<file path="src/rtl/demux4_scan_ctrl.sv">
// demux4_scan_ctrl: sequencer for a 4-way 1-bit demux. Routes a latched data
// bit to each enabled channel in ascending order, holding each channel for
// DWELL cycles. Channels are separated by a GAP-cycle break-before-make window,
// so the select never moves while din is high.
module demux4_scan_ctrl #(
  parameter int DWELL = 10,
  parameter int GAP   = 2,
  parameter int CNT_W = 8
) (
  input  logic       clk,
  input  logic       rst_n,
  input  logic       start,
  input  logic       stop,
  input  logic       loop,
  input  logic [3:0] ch_mask,
  input  logic       din_in,
  output logic [1:0] A,
  output logic       din,
  output logic       busy,
  output logic       ch_done,
  output logic       scan_done
);

  // The select update happens at the end of the first gap cycle and din rises
  // at the end of the last one, so a single-cycle gap would make them collide.
  if (GAP < 2) begin : g_bad_gap
    $error("demux4_scan_ctrl: GAP must be >= 2");
  end

  typedef enum logic [1:0] {S_IDLE, S_DRIVE, S_GAP, S_DONE} state_e;

  localparam logic [CNT_W-1:0] DWELL_LAST = CNT_W'(DWELL - 1);
  localparam logic [CNT_W-1:0] GAP_LAST   = CNT_W'(GAP - 1);

  state_e           state_q, state_d;
  logic [CNT_W-1:0] cnt_q, cnt_d;
  logic [3:0]       mask_q, mask_d;
  logic             data_q, data_d;
  logic [1:0]       a_q, a_d;
  logic             din_q, din_d;
  logic             busy_q, busy_d;
  logic             ch_done_q, ch_done_d;
  logic             scan_done_q, scan_done_d;
  logic             nxt_found;
  logic [1:0]       nxt_idx;

  function automatic logic [1:0] lowest_set(input logic [3:0] m);
    lowest_set = 2'd0;
    for (int i = 3; i >= 0; i--) begin
      if (m[i]) lowest_set = 2'(i);
    end
  endfunction

  // Lowest enabled channel strictly above the current select.
  always_comb begin
    nxt_found = 1'b0;
    nxt_idx   = 2'd0;
    for (int i = 3; i >= 0; i--) begin
      if (mask_q[i] && (2'(i) > a_q)) begin
        nxt_found = 1'b1;
        nxt_idx   = 2'(i);
      end
    end
  end

  // Next state and next registered outputs; pulses default low.
  always_comb begin
    state_d     = state_q;
    cnt_d       = cnt_q;
    mask_d      = mask_q;
    data_d      = data_q;
    a_d         = a_q;
    din_d       = din_q;
    busy_d      = busy_q;
    ch_done_d   = 1'b0;
    scan_done_d = 1'b0;
    if (stop) begin
      // Abort: select holds, no completion pulses for the cut-short channel.
      state_d = S_IDLE;
      cnt_d   = '0;
      din_d   = 1'b0;
      busy_d  = 1'b0;
    end else begin
      case (state_q)
        S_IDLE: begin
          din_d  = 1'b0;
          busy_d = 1'b0;
          if (start) begin
            if (ch_mask != 4'd0) begin
              mask_d  = ch_mask;
              data_d  = din_in;
              a_d     = lowest_set(ch_mask);
              din_d   = din_in;
              busy_d  = 1'b1;
              cnt_d   = '0;
              state_d = S_DRIVE;
            end else begin
              scan_done_d = 1'b1;
            end
          end
        end
        S_DRIVE: begin
          if (cnt_q == DWELL_LAST) begin
            cnt_d     = '0;
            din_d     = 1'b0;
            ch_done_d = 1'b1;
            if (nxt_found) begin
              state_d = S_GAP;
            end else if (loop) begin
              state_d     = S_GAP;
              scan_done_d = 1'b1;
            end else begin
              state_d     = S_DONE;
              scan_done_d = 1'b1;
              busy_d      = 1'b0;
            end
          end else begin
            cnt_d = cnt_q + 1'b1;
          end
        end
        S_GAP: begin
          // Move the select one edge after din fell; wrap to lowest if none above.
          if (cnt_q == '0) a_d = nxt_found ? nxt_idx : lowest_set(mask_q);
          if (cnt_q == GAP_LAST) begin
            cnt_d   = '0;
            din_d   = data_q;
            state_d = S_DRIVE;
          end else begin
            cnt_d = cnt_q + 1'b1;
          end
        end
        S_DONE: begin
          state_d = S_IDLE;
        end
        default: state_d = S_IDLE;
      endcase
    end
  end

  // State and output registers.
  always_ff @(posedge clk or negedge rst_n) begin
    if (!rst_n) begin
      state_q     <= S_IDLE;
      cnt_q       <= '0;
      mask_q      <= 4'd0;
      data_q      <= 1'b0;
      a_q         <= 2'd0;
      din_q       <= 1'b0;
      busy_q      <= 1'b0;
      ch_done_q   <= 1'b0;
      scan_done_q <= 1'b0;
    end else begin
      state_q     <= state_d;
      cnt_q       <= cnt_d;
      mask_q      <= mask_d;
      data_q      <= data_d;
      a_q         <= a_d;
      din_q       <= din_d;
      busy_q      <= busy_d;
      ch_done_q   <= ch_done_d;
      scan_done_q <= scan_done_d;
    end
  end

  assign A         = a_q;
  assign din       = din_q;
  assign busy      = busy_q;
  assign ch_done   = ch_done_q;
  assign scan_done = scan_done_q;

endmodule
</file>
<file path="config.mk">
export PLATFORM = ihp-sg13g2
export DESIGN_NAME = demux4_scan_ctrl
export DESIGN_NICKNAME = d
export VERILOG_FILES = /design/src/rtl/demux4_scan_ctrl.sv
export SDC_FILE = /design/constraint.sdc
export NUM_CORES = 1
export LEC_CHECK = 0
export BUFFER_PORTS_ARGS = -buffer_cell sg13g2_buf_1
export CAP_MARGIN = 10
export CORE_MARGIN = 24
export CORE_UTILIZATION = 45
export DETAILED_ROUTE_END_ITERATION = 8
export GPL_TIMING_DRIVEN = 0
export HOLD_SLACK_MARGIN = 0.1
export PLACE_DENSITY = 0.63
export SETUP_SLACK_MARGIN = 0.02
export SLEW_MARGIN = 20
export SYNTH_ARGS = -nofsm -noshare
export SYNTH_HDL_FRONTEND = slang
export SYNTH_SLANG_ARGS = --single-unit
</file>
<file path="constraint.sdc">
create_clock -name clk -period 0.95 [get_ports clk]
set_input_delay 0.095 -clock clk [delete_from_list [all_inputs] [get_ports clk]]
set_output_delay 0.095 -clock clk [all_outputs]
set_load 0.02 [all_outputs]
</file>
After elaboration in Yosys (flattened, before gate mapping):

Cells that the tools add are included.

* output and inout bits: 6
* latch bits: 0
* memory bits (writable): 0
* word-level logic and storage cells: 98
* memories kept: 0
* input port bits: 10
* bits in read-only memories: 0
* flip-flop bits (word level): 21

* multipliers: 0
* $lt $le $gt $ge: 3
* equality and inequality tests: 14
* bitwise logic cells: 1
* divide/modulo/power cells: 0
* $add $sub $neg: 1
* muxes and demuxes: 55
* reduce and logical (&&, ||, !) cells: 15
* shift operators: 0

Operators with widths (count)
* $mux 2: 20
* $mux 8: 5
* $mux 1: 24
* $pmux 8 s3: 1
* $ne 3x3->1 const B: 6
* $reduce_and 4->1: 3
* $add 8x1->8 const B: 1
* $eq 8x1->1 const B: 1
* $eq 8x4->1 const B: 1
* $logic_not 8->1: 1
* $pmux 2 s4: 1
* $reduce_bool 4->1: 2
* $ne 2x2->1 const B: 3
* $reduce_and 3->1: 2
* $reduce_and 5->1: 1
* $eq 2x2->1 const B: 2
* $gt 2x2->1 const A: 2
* $pmux 1 s2: 2
* $pmux 2 s2: 1
* $logic_and 1x1->1: 3
* $pmux 1 s3: 1
* $reduce_bool 3->1: 1
* $eq 2x1->1 const B: 1
* $gt 1x2->1 const A: 1
* other kinds (3): 3

Depth between registers and ports, before layout:

Gate-level depths: netlist of the first run.

* word-level depth: 9
* mapped depth: 6
* mapped depth without buffers: 5

Least setup slack after synthesis of the first run:

OpenSTA, ideal clock, no wires.

* path type: register -> register
* start point: register cnt_q[5]
* end point: register busy_q (netlist: busy)
* stages on the path, launching flop included: 6
* buffers on the path: 0
* data arrival time: 0.903 ns
* period minus slack after synthesis: 1.029 ns
* library setup time: 0.126 ns
* slack: -0.079 ns
* required time: 0.824 ns
* path through: dfrbpq_1 nor4_2 nand4_1 or4_1 nand3_1 a21oi_2

* cells in the longest elaborated chain, start to end: 3

RTL lines
* start, declared: line 36 `logic [CNT_W-1:0] cnt_q, cnt_d;`
* start signal, assigned: line 154 `cnt_q <= cnt_d;`
* $eq 8x4->1: line 103 `if (cnt_q == DWELL_LAST) begin`
* $ne 3x3->1 (no line)
* $reduce_and 4->1 (no line)
* end signal, assigned: line 159 `busy_q <= busy_d;`
* end, declared: line 41 `logic busy_q, busy_d;`

No other way between the ends.
A chain may end at the register's enable or synchronous reset.

Final worst setup path of the first run:

* start point: register cnt_q[2]
* end point: register a_q[0] (netlist: A[0])

* cells in the longest elaborated chain, start to end: 3

RTL lines
* $logic_not 8->1: line 123 `if (cnt_q == '0) a_d = nxt_found ? nxt_idx : lowest_set(mask_q);`
* $ne 2x2->1 (no line)
* $reduce_and 5->1 (no line)
* end signal, assigned: line 147 `a_q <= 2'd0;`
* end signal, assigned: line 157 `a_q <= a_d;`
* end, declared: line 39 `logic [1:0] a_q, a_d;`

No other way between the ends.

==> results of run 1 <==
where the power goes:
group	internal [uW]	switching [uW]
Sequential	1300	53.7
Clock	204	208
Combinational	199	224
layout make-up:
| cell class | instances | area [sq um] |
|---|---|---|
| plain buffers | 6 | 79.8 |
| clock buffers | 5 | 72.6 |
| clock inverters | 3 | 16.3 |
| fillers | 257 | 1820 |
| inverters | 11 | 61.7 |
| multi-input cells | 118 | 1280 |
| flip-flops and latches | 21 | 1040 |
| repair buffers | 48 | 541 |
flip-flops by register name (all words and copies together) (netlist names):
name	count
cnt_q	8
mask_q	4
A	2
state_q	2
busy	1
ch_done	1
data_q	1
din	1
scan_done	1
Yosys cell counts (2+ instances only):
cell type	n
nor2b_1	2
nand4_1	4
dfrbpq_1	21
a21oi_1	13
nand3_1	10
o21ai_1	8
nand2b_1	6
a21oi_2	2
inv_1	11
nor2_1	14
a22oi_1	7
buf_1	2
or2_1	4
and2_1	7
nor3_1	6
buf_8	2
nand2_1	12
nor3_2	2
xnor2_1	4
or4_1	2
xor2_1	2
mux2_1	4
buf_2	3
nor4_1	4
critical path, cell delays in order (launching register included):
cell and delay (ns):
dfrbpq_2 0.20, nor4_2 0.18, buf_1 0.10, and2_2 0.12
a22oi_1 0.07, nor3_2 0.14, mux2_1 0.20
worst paths after layout:
kind	from	cells after the start	slack [ns]	end
min in group asynchronous	rst_n	2	0.28	cnt_q[6]
setup reg to reg	cnt_q[2]	6	-0.18	A[0]
max in group asynchronous	rst_n	3	0.34	A[1]
hold reg to reg	cnt_q[1]	1	0.34	cnt_q[1]
hold / removal	din_in	2	0.12	data_q
setup / recovery	cnt_q[2]	6	-0.18	A[0]
logic make-up after synthesis:
logic type	count (synthesis)	share of synthesized area [%]
multiplexers	4	3.07
buffers and inverters	18	6.30
AO/OA/AOI/OAI	32	13.7
AND/OR/NAND/NOR	76	29.7
XOR/XNOR	6	3.69
flip-flops	21	43.6
metal layers:
| layer | up-vias | global-route usage [%] | part of all wire, % |
|---|---|---|---|
| Metal1 | 674 | - | - |
| Metal2 | 600 | 13.0 | 51 |
| Metal3 | 49 | 8.22 | 44 |
| Metal4 | 0 | 0.396 | 5.8 |
| Metal5 | - | 0 | 0 |
per-stage QoR:
stage / setup TNS [ns] / power [uW] / cell area (sq um)
3_5_place_dp: -3.31 / 1690 / 2530
5_1_grt: -2.87 / 2280 / 3080
6_report: -1.90 / 2190 / 3080
3_3_place_gp: -1.08 / 1670 / 2470
4_1_cts: -1.35 / 2160 / 3010
2_1_floorplan: -0.0518 / 1580 / 2370
timing repair:
item	CTS	global route
endpoints found under the setup margin	21	21
pin swaps	20	20
resized for setup	36	11
setup buffers	22	8
==> run summary, run 1 <==
Seq cells post-synth - 21
DRT Pass-1 Iters - 4
most common flop cell mapped by yosys - dfrbpq_1
WL Metal3 - 2280 um
Final #Nets - 221
most common cell after layout, fill and taps aside - buf_1
cell count after synthesis - 157
die height - 120 um
HPWL after detailed placement - 3420 um
Area Overhead vs Synth - 30.5%
Netlist Area Pre-Place - 2360 sq um
Syn Nets - 167
Util after Layout - 62.9%
synth top area cells - dfrbpq_1, a21oi_1, nor2_1
io pins - 16
global-route wire length before repair - 8370 um
WL Metal2 - 2640 um
top cell type by total area after synthesis - dfrbpq_1
final WL - 5220 um
Wirelength per Cell - 24.6 um
Placed Instances - 179
Worst Hold Class - in -> reg
antenna-violating nets left - 0
actual slew at the worst max-slew pin - 0.251 ns
Synth Warn # - 1
Post-CTS Hold Buffers - 0
WHS - 0.121 ns
DRC Markers - 0
Metal4 routed WL - 304 um
CTS H-tree depth - 2
RSZ-0062 raised after global routing - yes
final setup margin - -0.176 ns
gr usage total - 5.25%
vias in the first global route - 1342
violated checks - negative setup slack
Die Width - 120 um
most frequent cells in the layout - buf_1, dfrbpq_1, inv_1
Worst Path Max Fanout - 3
Mapped Avg Cell Area - 15.0 sq um
max_cap viols - 0
WS Path Type - reg -> reg
initial core utilization - 48.2%
TritonCTS clock tree - built
Worst-path clk slew - 0.04 ns
max-fanout violation count - 0
Crit. End Element - register
Via density - 6.24
Yosys top cell area share - 43.6%
die footprint - 14500 sq um
Clock Tree Root - buf_4
# clock sinks - 21
final period utilization - 118%
vias - 1323
Tmin final - 1.13 ns
final non-filler cell total - 212
status - complete, but fails checks
Placer Congestion - 0.499
core box area - 4900 sq um
Place WS - -0.323 ns
Slew HR - 90.0%
clock buffer count from CTS - 5
final hold vios - 0
CP Data Required Time - 1.02 ns
CTS Buffer Depth - 2
Layout Skew - 0.00508 ns
PD cells - 710 nW/um^2
leakage power - 0.133 uW
layout cell share with drive strength beyond 1 - 24.1%
Synth cell types - 29
PortBufs - 14
final setup vio count - 15
Placement Rows - 18
worst skew pair latency - 0.19 ns
max-slew violations - 0
Iteration-0 DRC Markers - 89
crit path launch type - register
grt ovf - 0
Worst VDD drop - 6.00 mV
# Taps - 0
antenna diode count - 0
crit path DAT - 1.20 ns
Max Clk Rate - 0.888 GHz
pin count of the biggest net entering global routing - 9
fraction of the yosys area taken by sequential cells - 43.6%
initial antenna violation count - 0
Power figures use the tool's default switching activity.
==> run 2: changes to the inputs <==
--- a/config.mk
+++ b/config.mk
@@ -6,7 +6,7 @@
 export NUM_CORES = 1
 export LEC_CHECK = 0
 export BUFFER_PORTS_ARGS = -buffer_cell sg13g2_buf_1
-export CAP_MARGIN = 10
+export CAP_MARGIN = 25
 export CORE_MARGIN = 24
 export CORE_UTILIZATION = 45
 export DETAILED_ROUTE_END_ITERATION = 8
@@ -18,3 +18,4 @@
 export SYNTH_ARGS = -nofsm -noshare
 export SYNTH_HDL_FRONTEND = slang
 export SYNTH_SLANG_ARGS = --single-unit
+export TNS_END_PERCENT = 50
==> run 2 against run 1 <==
  * Die area unchanged
  * Sequential share of layout area increased by 1.6 points
  * The run still ends with negative setup slack unresolved
  * Sequential cell count unchanged
  * Critical path depth unchanged
  * Global-route usage decreased by 0.057 points
  * Total power decreased by 1.3%
  * Cell count decreased by 2.8%
==> run summary, run 2 (same netlist as run 1, synthesis figures left out) <==
status - complete, but fails checks (unchanged)
violated checks - negative setup slack (unchanged)
RSZ-0062 raised after global routing - yes (unchanged)
Placer Congestion - 0.500 (was 0.499)
pin count of the biggest net entering global routing - 9 (unchanged)
Final #Nets - 215 (was 221)
Post-CTS Hold Buffers - 0 (unchanged)
final WL - 4840 um (was 5220 um)
CTS H-tree depth - 2 (unchanged)
final setup vio count - 13 (was 15)
final period utilization - 112% (was 118%)
Crit. End Element - register (unchanged)
die height - 120 um (unchanged)
# clock sinks - 21 (unchanged)
crit path DAT - 1.14 ns (was 1.20 ns)
most common cell after layout, fill and taps aside - buf_1 (unchanged)
register bank with the most flops - cnt_q (unchanged)
max_cap viols - 0 (unchanged)
max-fanout violation count - 0 (unchanged)
initial core utilization - 48.2% (unchanged)
global-route wire length before repair - 8240 um (was 8370 um)
final setup margin - -0.117 ns (was -0.176 ns)
total negative slack - -0.941 ns (was -1.90 ns)
Fillers - 262 (was 257)
Worst-path clk slew - 0.05 ns (was 0.04 ns)
antenna diode count - 0 (unchanged)
largest registers - cnt_q x8, mask_q x4 (unchanged)
CTS Buffer Depth - 2 (unchanged)
Slew HR - 90.0% (about the same)
Wirelength per Cell - 23.5 um (was 24.6 um)
Clock Tree Root - buf_4 (unchanged)
Tmin final - 1.07 ns (was 1.13 ns)
Area Overhead vs Synth - 24.5% (was 30.5%)
TritonCTS clock tree - built (unchanged)
initial antenna violation count - 0 (unchanged)
Layout Skew - 0.00703 ns (was 0.00508 ns)
Util after Layout - 60.0% (was 62.9%)
total power draw - 2160 uW (was 2190 uW)
layout cell share with drive strength beyond 1 - 22.3% (was 24.1%)
antenna-violating nets left - 0 (unchanged)
Placement Rows - 18 (unchanged)
most frequent cells in the layout - buf_1, dfrbpq_1, inv_1 (unchanged)
clock buffer count from CTS - 5 (unchanged)
Iteration-0 DRC Markers - 88 (was 89)
Place WS - -0.330 ns (was -0.323 ns)
Via density - 6.24 (about the same)
PortBufs - 14 (unchanged)
vias in the first global route - 1400 (was 1342)
WS Path Type - reg -> reg (unchanged)
Worst Path Max Fanout - 3 (unchanged)
final hold vios - 0 (unchanged)
core box area - 4900 sq um (unchanged)
PD cells - 734 nW/um^2 (was 710 nW/um^2)
grt ovf - 0 (unchanged)
HPWL after detailed placement - 3460 um (was 3420 um)
Max Clk Rate - 0.937 GHz (was 0.888 GHz)
# Taps - 0 (unchanged)
vias - 1285 (was 1323)
leakage power - 0.139 uW (was 0.133 uW)
actual slew at the worst max-slew pin - 0.252 ns (was 0.251 ns)
max reg flops - 8 (unchanged)
worst skew pair latency - 0.20 ns (was 0.19 ns)
io pins - 16 (unchanged)
crit path launch type - register (unchanged)
Worst Hold Class - in -> reg (unchanged)
CP Data Required Time - 1.03 ns (was 1.02 ns)
DRC Markers - 0 (unchanged)
Worst VDD drop - 6.97 mV (was 6.00 mV)
gr usage total - 5.19% (was 5.25%)
Die Width - 120 um (unchanged)
max-slew violations - 0 (unchanged)
DRT Pass-1 Iters - 4 (unchanged)
die footprint - 14500 sq um (unchanged)
[run 2: cell types whose count changed in the layout (fill, tap and decap cells not counted), sizes merged]
| cell | delta |
|---|---|
| buf | -6 |
[run 2: area by class of cell]
class,count,area (sq um),area share [%]
multi-input combinational,118,1250,42.6
sequential,21,1040,35.2
timing repair buffer,41,410,13.9
buffer,7,88.9,3.02
clock buffer,5,72.6,2.47
inverter,11,63.5,2.16
clock inverter,3,16.3,0.555
[run 2: repair_timing]
item	in CTS	in global routing
setup buffers	17	2
endpoints found under the setup margin	21	21
pin swaps	17	3
resized for setup	23	11
hold endpoints to repair	0	0
[run 2: worst paths after layout]
| path | start | to | slack, ns | cells past startpoint |
|---|---|---|---|---|
| worst max-delay path | cnt_q[2] | busy | -0.12 | 6 |
| worst max register to register | cnt_q[2] | busy | -0.12 | 6 |
| max in group asynchronous | rst_n | din | 0.36 | 3 |
| worst min-delay path | din_in | data_q | 0.11 | 2 |
| min in group asynchronous | rst_n | cnt_q[6] | 0.27 | 2 |
| worst min register to register | busy | busy | 0.34 | 2 |
[run 2: through the flow]
stage	cells	hold slack (ns)	area (sq um)
2_1_floorplan	157	0.192	2370
3_3_place_gp	171	0.308	2470
3_5_place_dp	179	0.307	2530
4_1_cts	204	0.105	2880
5_1_grt	206	0.107	2940
6_report	206	0.113	2940
[run 2: power breakdown]
group	total [uW]	switching [uW]	internal, uW
Sequential	1360	56.7	1300
Clock	414	211	203
Combinational	388	213	175
Total	2160	480	1680
[run 2: worst max-delay path: stages, from the launching register on]
cell and delay [ns]:
dfrbpq_2 0.20, nor4_2 0.18, nand4_1 0.14, buf_2 0.13, or4_1 0.20, nand3_1 0.05
a21oi_2 0.05
[run 2: routing by layer]
layer	share of wire [%]	wire, um	up-vias	global-route usage, %
Metal5	0	0	-	0
Metal4	5.0	242	0	0.132
Metal3	45	2180	48	8.52
Metal2	50	2410	575	12.6
Metal1	-	-	662	-
==> run 3: changes to the inputs <==
--- a/config.mk
+++ b/config.mk
@@ -7,12 +7,12 @@
 export LEC_CHECK = 0
 export BUFFER_PORTS_ARGS = -buffer_cell sg13g2_buf_1
 export CAP_MARGIN = 25
-export CORE_MARGIN = 24
-export CORE_UTILIZATION = 45
+export CORE_MARGIN = 20
+export CORE_UTILIZATION = 51
 export DETAILED_ROUTE_END_ITERATION = 8
 export GPL_TIMING_DRIVEN = 0
 export HOLD_SLACK_MARGIN = 0.1
-export PLACE_DENSITY = 0.63
+export PLACE_DENSITY = 0.71
 export SETUP_SLACK_MARGIN = 0.02
 export SLEW_MARGIN = 20
 export SYNTH_ARGS = -nofsm -noshare
==> run 3 against run 2 <==
  * The flow still finishes with violations (negative setup slack)
  * Maximum frequency down 8.6%
  * Register-to-register slack worse by 0.10 ns
  * Non-clock buffer count up 10
  * Cell count up 4.9%
  * Combinational power up 11%
  * Clock-buffer cell count unchanged
  * Clock skew down 0.0018 ns
  * Clock power down 24%
  * Core utilization up 10 points
  * Die area down 20%
==> run summary, run 3 (same netlist as run 1, synthesis figures left out) <==
status - complete, but fails checks (unchanged)
violated checks - negative setup slack (unchanged)
global-route wire length before repair - 8420 um (was 8240 um)
Placement Rows - 17 (was 18)
# Taps - 0 (unchanged)
GR Layer Usage Metal3 - 8.94% (was 8.52%)
vias - 1389 (was 1285)
Layout Skew - 0.00523 ns (was 0.00703 ns)
PD cells - 685 nW/um^2 (was 734 nW/um^2)
die height - 108 um (was 120 um)
Area Overhead vs Synth - 29.3% (was 24.5%)
final period utilization - 123% (was 112%)
WL Metal3 - 2200 um (was 2180 um)
Hold Startpoint - ch_mask[0] (was din_in)
Iteration-0 DRC Markers - 111 (was 88)
max reg flops - 8 (unchanged)
WS Path Type - reg -> reg (unchanged)
Slew HR - 90.5% (was 90.0%)
Wirelength per Cell - 25.3 um (was 23.5 um)
DRC Markers - 0 (unchanged)
HPWL after detailed placement - 3440 um (was 3460 um)
max-slew violations - 0 (unchanged)
reg2reg start - cnt_q[2] (unchanged)
Placer Congestion - 0.504 (was 0.500)
grt peak-use layer - Metal2 (unchanged)
WL Metal2 - 2720 um (was 2410 um)
vias in the first global route - 1357 (was 1400)
antenna diode count - 0 (unchanged)
crit path DAT - 1.23 ns (was 1.14 ns)
CTS H-tree depth - 2 (unchanged)
crit path launch type - register (unchanged)
Final #Nets - 225 (was 215)
Metal4 Track Usage GR - 0.366% (was 0.132%)
Max Clk Rate - 0.857 GHz (was 0.937 GHz)
Worst Setup SP - cnt_q[2] (unchanged)
CP Data Required Time - 1.01 ns (was 1.03 ns)
max-fanout violation count - 0 (unchanged)
Tmin final - 1.17 ns (was 1.07 ns)
grt ovf - 0 (unchanged)
die footprint - 11700 sq um (was 14500 sq um)
Worst Hold Class - in -> reg (unchanged)
DRT Pass-1 Iters - 4 (unchanged)
final setup margin - -0.217 ns (was -0.117 ns)
most common cell after layout, fill and taps aside - buf_1 (unchanged)
multi-input logic area - 1260 sq um (was 1250 sq um)
actual slew at the worst max-slew pin - 0.238 ns (was 0.252 ns)
core box area - 4350 sq um (was 4900 sq um)
Crit. End Element - register (unchanged)
reg2reg setup slack - -0.22 ns (was -0.12 ns)
Worst Path Max Fanout - 3 (unchanged)
register bank with the most flops - cnt_q (unchanged)
CTS Buffer Depth - 2 (unchanged)
initial core utilization - 54.3% (was 48.2%)
max_cap viols - 0 (unchanged)
Worst-path clk slew - 0.07 ns (was 0.05 ns)
final hold vios - 0 (unchanged)
layout cell share with drive strength beyond 1 - 22.2% (was 22.3%)
clock buffer count from CTS - 5 (unchanged)
Die Width - 108 um (was 120 um)
TritonCTS clock tree - built (unchanged)
Metal4 routed WL - 535 um (was 242 um)
WHS - 0.125 ns (was 0.113 ns)
# clock sinks - 21 (unchanged)
Clock Tree Root - buf_2 (was buf_4)
fin area - 3050 sq um (was 2940 sq um)
PortBufs - 14 (unchanged)
leakage power - 0.101 uW (was 0.139 uW)
Fillers - 212 (was 262)
final WL - 5460 um (was 4840 um)
antenna-violating nets left - 0 (unchanged)
RSZ-0062 raised after global routing - yes (unchanged)
Metal2 Usage GRT - 17.5% (was 12.6%)
initial antenna violation count - 0 (unchanged)
Via density - 6.43 (was 6.24)
most frequent cells in the layout - buf_1, dfrbpq_1, buf_2 (was buf_1, dfrbpq_1, inv_1)
gr usage total - 6.40% (was 5.19%)
Worst VDD drop - 6.28 mV (was 6.97 mV)
final setup vio count - 16 (was 13)
largest registers - cnt_q x8, mask_q x4 (unchanged)
worst skew pair latency - 0.21 ns (was 0.20 ns)
io pins - 16 (unchanged)
DP Area - 2530 sq um (unchanged)
pin count of the biggest net entering global routing - 9 (unchanged)
Reg area - 1040 sq um (unchanged)
==> run 3: layout make-up <==
type,count,area share [%]
timing repair buffer,52,18.2
multi-input combinational,118,41.2
clock inverter,3,0.535
inverter,11,2.02
clock buffer,5,1.49
sequential,21,33.9
buffer,6,2.61
==> run 3: critical path, cell delays in order (launching register included) <==
cell and delay, ns:
dfrbpq_2 0.21, nor4_2 0.19, nand4_1 0.16, buf_2 0.13
buf_1 0.10, buf_8 0.08, nor4_2 0.14
==> run 3: what timing repair did <==
| item | in CTS | in global routing |
|---|---|---|
| endpoints found under the setup margin | 21 | 21 |
| hold buffers | 2 | 0 |
| setup buffers | 23 | 6 |
| hold endpoints to repair | 2 | 0 |
| gates resized for setup | 22 | 17 |
| cloned | 0 | 0 |
| pin swaps | 18 | 17 |
==> run 3: metal layers <==
layer / share of wire (%) / up-vias
Metal1: - / 679
Metal2: 50 / 619
Metal3: 40 / 89
Metal4: 9.8 / 2
Metal5: 0.037 / -
==> run 3: final timing paths <==
check                        endpoint  cells past startpoint
setup / recovery              ch_done                      6
hold / removal              mask_q[0]                      3
setup reg to reg              ch_done                      6
hold reg to reg                data_q                      1
max in group asynchronous        A[1]                      3
min in group asynchronous  state_q[1]                      2
==> run 3: through the flow <==
stage	TNS (ns)	power [uW]	instances	utilization (%)	setup slack [ns]
global placement	-0.997	1660	171	56.8	-0.158
global route	-2.69	2190	216	70.2	-0.260
floorplan	-0.0526	1580	157	-	-0.0322
CTS	-1.25	2040	212	67.3	-0.117
finish	-1.95	2090	216	70.2	-0.217
detailed placement	-3.56	1680	179	58.1	-0.301
==> run 3: power by group <==
part	internal (uW)	switching [uW]	total (uW)
Combinational	202	230	432
Clock	115	198	313
Sequential	1290	53.6	1350
Total	1610	482	2090
